==> config.mk <==
export PLATFORM = asap7
export DESIGN_NAME = fifo_sram_writer
export DESIGN_NICKNAME = d
export VERILOG_FILES = /design/src/rtl/fsw_pkg.sv /design/src/rtl/fsw_ack_timer.sv /design/src/rtl/fifo_sram_writer.sv
export SDC_FILE = /design/constraint.sdc
export NUM_CORES = 1
export LEC_CHECK = 0
export ABC_AREA = 1
export BUFFER_PORTS_ARGS = -buffer_cell BUFx4_ASAP7_75t_R
export CORE_MARGIN = 2
export CORE_UTILIZATION = 45
export CORNER = WC
export CTS_BUF_LIST = BUFx8_ASAP7_75t_R BUFx16f_ASAP7_75t_R
export CTS_CLUSTER_SIZE = 12
export DETAILED_ROUTE_END_ITERATION = 10
export HOLD_SLACK_MARGIN = 8.0
export PLACE_DENSITY = 0.82
export SLEW_MARGIN = 40
export SYNTH_ARGS = -nofsm -noshare
export SYNTH_HDL_FRONTEND = slang
export SYNTH_SLANG_ARGS = --single-unit
export TNS_END_PERCENT = 30
==> constraint.sdc <==
# times in ps, capacitances in fF
create_clock -name fsw_clk_i -period 920 [get_ports fsw_clk_i]
set_input_delay 184 -clock fsw_clk_i [delete_from_list [all_inputs] [get_ports fsw_clk_i]]
set_output_delay 184 -clock fsw_clk_i [all_outputs]
set_load 0.5 [all_outputs]
==> src/rtl/fsw_pkg.sv <==
// Shared definitions for the FIFO-to-SRAM writer: FSM encoding and ack-timeout constants.
// No logic; latency n/a.
// Backpressure n/a.
package fsw_pkg;

    typedef enum logic [1:0] {
        ST_IDLE  = 2'd0,
        ST_FETCH = 2'd1,
        ST_WRITE = 2'd2,
        ST_DONE  = 2'd3
    } fsw_state_e;

    localparam int FSW_TIMEOUT_CYCLES = 255;
    localparam int FSW_TIMER_WIDTH    = $clog2(FSW_TIMEOUT_CYCLES);

    localparam logic [FSW_TIMER_WIDTH-1:0] FSW_TIMER_LAST =
        FSW_TIMER_WIDTH'(FSW_TIMEOUT_CYCLES - 1);

endpackage

==> src/rtl/fsw_ack_timer.sv <==
// Counts cycles spent waiting for an SRAM ack; flags expiry on the last allowed cycle.
// Expiry is combinational from the count register, so it lands on the 255th waiting cycle.
// No backpressure; the count clears whenever run_i drops.
module fsw_ack_timer
    import fsw_pkg::*;
(
    input  logic clk_i,
    input  logic rstn_i,
    input  logic run_i,
    output logic expired_o
);

    logic [FSW_TIMER_WIDTH-1:0] cnt_q, cnt_d;

    assign expired_o = run_i && (cnt_q == FSW_TIMER_LAST);

    always_comb begin
        cnt_d = '0;
        if (run_i && !expired_o) begin
            cnt_d = cnt_q + {{(FSW_TIMER_WIDTH-1){1'b0}}, 1'b1};
        end
    end

    always_ff @(posedge clk_i or negedge rstn_i) begin
        if (!rstn_i) begin
            cnt_q <= '0;
        end else begin
            cnt_q <= cnt_d;
        end
    end

endmodule

==> src/rtl/fifo_sram_writer.sv <==
// Moves word_count words from an upstream FIFO to consecutive SRAM addresses; FSW_ACK_TIMEOUT_EN adds an ack timeout.
// Latency: 2 cycles per word minimum (FETCH pops, WRITE holds req until ack), plus one DONE cycle.
// Backpressure: stalls in FETCH while the FIFO is empty and in WRITE until sram_ack_i.
module fifo_sram_writer
    import fsw_pkg::*;
#(
    parameter int FIFO_DATA_WIDTH = 32,
    parameter int SRAM_ADDR_WIDTH = 18,
    parameter int COUNT_WIDTH     = 13
) (
    input  logic                       fsw_clk_i,
    input  logic                       fsw_rstn_i,
    input  logic                       start_i,
    input  logic [SRAM_ADDR_WIDTH-1:0] base_addr_i,
    input  logic [COUNT_WIDTH-1:0]     word_count_i,
    input  logic                       fifo_emptyflag_i,
    input  logic [FIFO_DATA_WIDTH-1:0] fifo_readdata_i,
    output logic                       fifo_readflag_o,
    output logic                       sram_req_o,
    output logic                       sram_we_o,
    output logic [SRAM_ADDR_WIDTH-1:0] sram_addr_o,
    output logic [FIFO_DATA_WIDTH-1:0] sram_data_o,
    input  logic                       sram_ack_i,
    output logic                       busy_o,
    output logic                       done_o,
    output logic                       error_o,
    output logic [COUNT_WIDTH-1:0]     remaining_o
);

    localparam logic [COUNT_WIDTH-1:0]     CNT_ONE  = {{(COUNT_WIDTH-1){1'b0}}, 1'b1};
    localparam logic [SRAM_ADDR_WIDTH-1:0] ADDR_ONE = {{(SRAM_ADDR_WIDTH-1){1'b0}}, 1'b1};

    fsw_state_e                 state_q, state_d;
    logic [SRAM_ADDR_WIDTH-1:0] addr_q, addr_d;
    logic [FIFO_DATA_WIDTH-1:0] data_q, data_d;
    logic [COUNT_WIDTH-1:0]     rem_q, rem_d;
    logic                       timeout;

`ifdef FSW_ACK_TIMEOUT_EN
    logic error_q, error_d;

    fsw_ack_timer u_ack_timer (
        .clk_i     (fsw_clk_i),
        .rstn_i    (fsw_rstn_i),
        .run_i     (state_q == ST_WRITE),
        .expired_o (timeout)
    );

    // Sticky until the next accepted start; a same-cycle ack beats the timeout.
    always_comb begin
        error_d = error_q;
        if (state_q == ST_IDLE && start_i) begin
            error_d = 1'b0;
        end else if (timeout && !sram_ack_i) begin
            error_d = 1'b1;
        end
    end

    always_ff @(posedge fsw_clk_i or negedge fsw_rstn_i) begin
        if (!fsw_rstn_i) begin
            error_q <= 1'b0;
        end else begin
            error_q <= error_d;
        end
    end

    assign error_o = error_q;
`else
    assign timeout = 1'b0;
    assign error_o = 1'b0;
`endif

    // Outputs decode from state_q so the async reset clears them immediately.
    assign fifo_readflag_o = (state_q == ST_FETCH) && !fifo_emptyflag_i;
    assign sram_req_o      = (state_q == ST_WRITE);
    assign sram_we_o       = (state_q == ST_WRITE);
    assign sram_addr_o     = addr_q;
    assign sram_data_o     = data_q;
    assign busy_o          = (state_q == ST_FETCH) || (state_q == ST_WRITE);
    assign done_o          = (state_q == ST_DONE);
    assign remaining_o     = rem_q;

    always_comb begin
        state_d = state_q;
        addr_d  = addr_q;
        data_d  = data_q;
        rem_d   = rem_q;
        case (state_q)
            ST_IDLE: begin
                if (start_i) begin
                    addr_d  = base_addr_i;
                    rem_d   = word_count_i;
                    state_d = (word_count_i == '0) ? ST_DONE : ST_FETCH;
                end
            end
            ST_FETCH: begin
                if (!fifo_emptyflag_i) begin
                    data_d  = fifo_readdata_i;
                    state_d = ST_WRITE;
                end
            end
            ST_WRITE: begin
                if (sram_ack_i) begin
                    addr_d  = addr_q + ADDR_ONE;
                    rem_d   = rem_q - CNT_ONE;
                    state_d = (rem_q == CNT_ONE) ? ST_DONE : ST_FETCH;
                end else if (timeout) begin
                    state_d = ST_DONE;
                end
            end
            ST_DONE: begin
                state_d = ST_IDLE;
            end
            default: begin
                state_d = ST_IDLE;
            end
        endcase
    end

    always_ff @(posedge fsw_clk_i or negedge fsw_rstn_i) begin
        if (!fsw_rstn_i) begin
            state_q <= ST_IDLE;
            addr_q  <= '0;
            data_q  <= '0;
            rem_q   <= '0;
        end else begin
            state_q <= state_d;
            addr_q  <= addr_d;
            data_q  <= data_d;
            rem_q   <= rem_d;
        end
    end

endmodule

Yosys cells after proc, flatten, opt, wreduce, memory -nomap -nowiden
Index checks and enable logic that the tools add are counted.
Operators by class
  add/subtract/negate cells: 2
  equality and inequality tests: 7
  muxes and demuxes: 12
  bitwise operators: 1
  reductions and logical operators: 9
Operators with widths (count)
  18-bit 2-to-1 mux: 2
  18-bit one-hot mux with 2 select lines: 1
  13-bit 2-to-1 mux: 2
  13-bit one-hot mux with 2 select lines: 1
  18-bit by 1-bit adder with 18-bit output, second input constant: 1
  13-bit by 1-bit == test with 1-bit output, second input constant: 1
  13-bit logical NOT: 1
  13-bit by 1-bit subtractor with 13-bit output, second input constant: 1
  2-bit 2-to-1 mux: 5
  2-bit one-hot mux with 4 select lines: 1
  3-bit AND reduction: 2
  2-bit == test, second input constant: 2
  2-bit inequality test, second input constant: 2
  2-bit by 1-bit == test with 1-bit output, second input constant: 1
  2-bit logical NOT: 1
  2-bit by 1-bit inequality test with 1-bit output, second input constant: 1
  2-bit AND reduction: 1
  2-bit nonzero test: 1
  1-bit logical AND: 1
  1-bit logical NOT: 1
  1-bit logical OR: 1
  1-bit NOT: 1
Word-level totals
  bits in registers: 65
  bits of input ports: 68
  word-level logic and storage cells: 35

Logic depth before layout (Yosys ltp)
  depth after elaboration: 4
  gate-level depth with buffers: 10

Worst setup path after synthesis
No wires, ideal clock.
  path type: flip-flop to output port
  start point: register state_q[0]
  end point: output port busy_o
  data arrival time: 339.3 ps
  required time: 736.0 ps
  slack: 396.7 ps
  stages on the path, launching flop included: 6
  path buffers: 3
  cells stage by stage: DFFASRHQNx1 > NAND2x2 > BUFx2 > BUFx4f > BUFx3 > NAND2x1
On the way
  word-level cells in the longest chain between the ends: 2
RTL lines
  start: declaration: line fifo_sram_writer.sv:33  | fsw_state_e state_q, state_d;
  start signal: assignment: line fifo_sram_writer.sv:127  | state_q <= state_d;
  2-bit by 1-bit == test with 1-bit output or 2-bit == test (tied branches): line fifo_sram_writer.sv:79  | assign busy_o = (state_q == ST_FETCH) || (state_q == ST_WRITE);
  1-bit logical OR (*): line fifo_sram_writer.sv:79
  end: declaration: line fifo_sram_writer.sv:24  | output logic busy_o,
Every way passes the cells marked *; elsewhere a longest branch is shown, timed or not.

Worst setup path after layout
  start point: register state_q[1]
  end point: output port busy_o
Same word-level chain as after synthesis.

==> results.md <==
- Status: completed
- Core Region: 130 um2
- CP required: 736 ps
- CP max stage delay: 145 ps
- Crit-path cells: INVx3 -> NAND2x2 -> BUFx3 -> NAND2x1 -> BUFx4
- Max Fclk: 1430 MHz
- Largest net degree at the start of global routing: 66
- Final net count: 732
- Fin crit share: 76.1%
- Maximum VDD drop: 1.96 mV
- Post-Route Setup TNS: 0 ps
- Total wire length: 1.53 mm
- Slew margin rel.: 41.6%
- Antenna Cells: 0
- Slowest cell on the critical path: DFFASRHQNx1
- XOR/XNOR Fraction of Synth Area: 0.268%
- Simple-Gate Fraction of Synth Area: 25.5%
- Hold Vio Cnt, Final: 0
- Die X: 15.5 um
- HPWL after DPL: 1.22 mm
- Tot GR Track Use: 7.76%
- TritonCTS Sinks: 65
- Max-Cap Viols: 0
- Buffers on Ports: 135
- Adder-cell share of the synthesized area: 0%
- Num CTS Buffers: 9
- Die area: 241 um2
- Most frequent cells in the layout: BUFx4, INVx1, NOR2x1, DFFASRHQNx1, TIEHIx1
- Synthesized flop and latch total: 65
- GRT overflow: 0
- Worst-path fanout max: 27
- Chip height: 15.5 um
- TritonRoute pass-1 iters: 4
- Gpl congestion: 0.563
- Placement Rows: 42
- Worst EP arrival: 516 ps
- Routed Antenna Nets: 0
- Cells after Synth: 467
- RSZ-0062 raised after global routing: no
- Fin Clk Skew: 3.29 ps
- DR iter-0 viols: 128
- Pleak: 779 nW
- Min-Delay Path Class: flip-flop to flip-flop
- PostCTS Resize Cnt: 0
- Post-synthesis cell area: 59.9 um2
- Largest family of logic cells by synthesized area: simple AND/OR/NAND/NOR gates
- Min Clock Period, post-route: 700 ps
- Worst Setup Slack, final: 220 ps
- Yosys warnings: 1
- WL/cell: 2.03 um
- Measured slew at the worst slew-check pin: 187 ps
- Reg clk slew, reported paths: 21 ps
- Critical path type: flip-flop to primary output
- Vias/cell: 6.27
- DR DRC count: 0
- Area growth, synth to finish: 33.1%
- Fin util: 61.4%
- First-pass GRT wire length: 2.41 mm
- Fraction of the mapped netlist area in compound gates: 22.2%
- Post-synthesis sequential area ratio: 41.1%
- CTS root buf: BUFx8
- Post-CTS setup buffer count: 0
- CTS tree: built
- Vias in the first global route: 4514
- I/O pin count: 137
- Syn Area/Cell: 0.128 um2
- Largest buffer count on any clock path: 2
- Via Count: 4720
- Final setup vio count: 0
- H-Tree Level Count: 3
- Share of layout cells above drive strength 1: 26.6%
- Worst Setup End Kind: primary output
- Commonest non-fill, non-tap cell in the layout: BUFx4
- Dpl ws: 313 ps
- Non-filler cells, final: 753
- Pwr/cell area: 5880 nW/um2
- Yosys cell types: 31
- Setup crit start kind: flip-flop
- Clock insertion delay at the later pin of the skew report: 75 ps
- Max Slew Vio Count: 0
- Initial Util: 46.1%
- Hold_buf cts: 0
- DP Cell Count: 735
through the flow:
stage               hold slack (ps)  total power, mW  instance area (um2)
floorplan                      86.5            0.335                 62.7
global placement               90.4            0.411                 76.7
detailed placement             94.8            0.419                 77.1
finish                         96.6            0.469                 79.7
global route                   99.9            0.491                 79.7
CTS                            95.3            0.472                 79.1
where the power goes:
part	internal (mW)	leakage [nW]	switching [mW]	total [mW]
clock	0.0274	33.9	0.0235	0.0509
sequential	0.116	155	0.0345	0.150
combinational	0.135	591	0.132	0.267
cells in the mapped netlist:
master | number | area [um2]
NAND3x1 | 7 | 1.12
AOI21x1 | 24 | 2.80
AND2x2 | 9 | 0.787
INVx2 | 1 | 0.0583
NOR3x1 | 1 | 0.160
XOR2x2 | 1 | 0.160
NAND2x2 | 1 | 0.146
TIEHIx1 | 1 | 0.0437
AO21x1 | 51 | 4.46
BUFx2 | 4 | 0.292
DFFASRHQNx1 | 65 | 24.6
BUFx3 | 8 | 0.700
NOR2x1 | 71 | 6.21
OAI22x1 | 5 | 0.729
BUFx4f | 2 | 0.233
OR3x1 | 4 | 0.350
INVx3 | 1 | 0.0729
AOI22x1 | 1 | 0.146
AND4x1 | 2 | 0.204
OR2x2 | 2 | 0.175
NOR2x2 | 2 | 0.292
NAND2x1 | 56 | 4.90
OA21x2 | 5 | 0.510
BUFx6f | 6 | 0.875
AO22x1 | 1 | 0.131
BUFx12f | 2 | 0.525
OAI21x1 | 39 | 4.55
AND3x1 | 9 | 0.787
AND5x1 | 1 | 0.117
INVx1 | 84 | 3.67
TIELOx1 | 1 | 0.0437
logic make-up (layout without fill, tap and decap cells):
group	count (synthesis)	after routing
and+or+nand+nor	165	165
AOI/OAI and AO/OA	126	126
buffers and inverters	108	246
DFF	65	65
other	2	66
xor gates and xnor gates	1	1
final cells by class:
type                            instances  area, um2
Clock buffer                            9       1.57
Clock inverter                          7      0.379
Fill cell                             692       50.1
Tie cell                               66       2.89
Inverter                               86       3.81
Tap cell                               84       2.45
Timing Repair Buffer                  144       15.3
Sequential cell                        65       24.6
Multi-Input combinational cell        292       28.7
path summary, 6_finish.rpt:
check	startpoint	to	cells past startpoint	slack, ps
setup / recovery	state_q[1]	busy_o	5	220
hold / removal	remaining_o[5]	remaining_o[5]	1	97
setup reg to reg	state_q[1]	remaining_o[6]	9	373
hold reg to reg	remaining_o[5]	remaining_o[5]	1	97
max in group asynchronous	fsw_rstn_i	remaining_o[12]	2	738
min in group asynchronous	fsw_rstn_i	sram_data_o[10]	1	109
sequential cells by signal, indices dropped and copies added, names as in the netlist:
| register | count |
|---|---|
| sram_addr_o | 18 |
| state_q | 2 |
| sram_data_o | 32 |
| remaining_o | 13 |
worst max-delay path, delay by kind of cell, from the launching register on:
| kind | cells | cell delay, ps |
|---|---|---|
| buffers and inverters | 3 | 207 |
| flip-flops | 1 | 145 |
| AND/OR/NAND/NOR | 2 | 68 |
layer usage:
layer	routed length, um	vias to the layer above	GRT usage, %
M7	0	-	0
M6	0	0	0
M5	68	0	2.90
M4	207	59	3.63
M3	684	372	14.4
M2	567	2506	17.3
M1	-	1783	-
(Power assumes the default switching activity.)
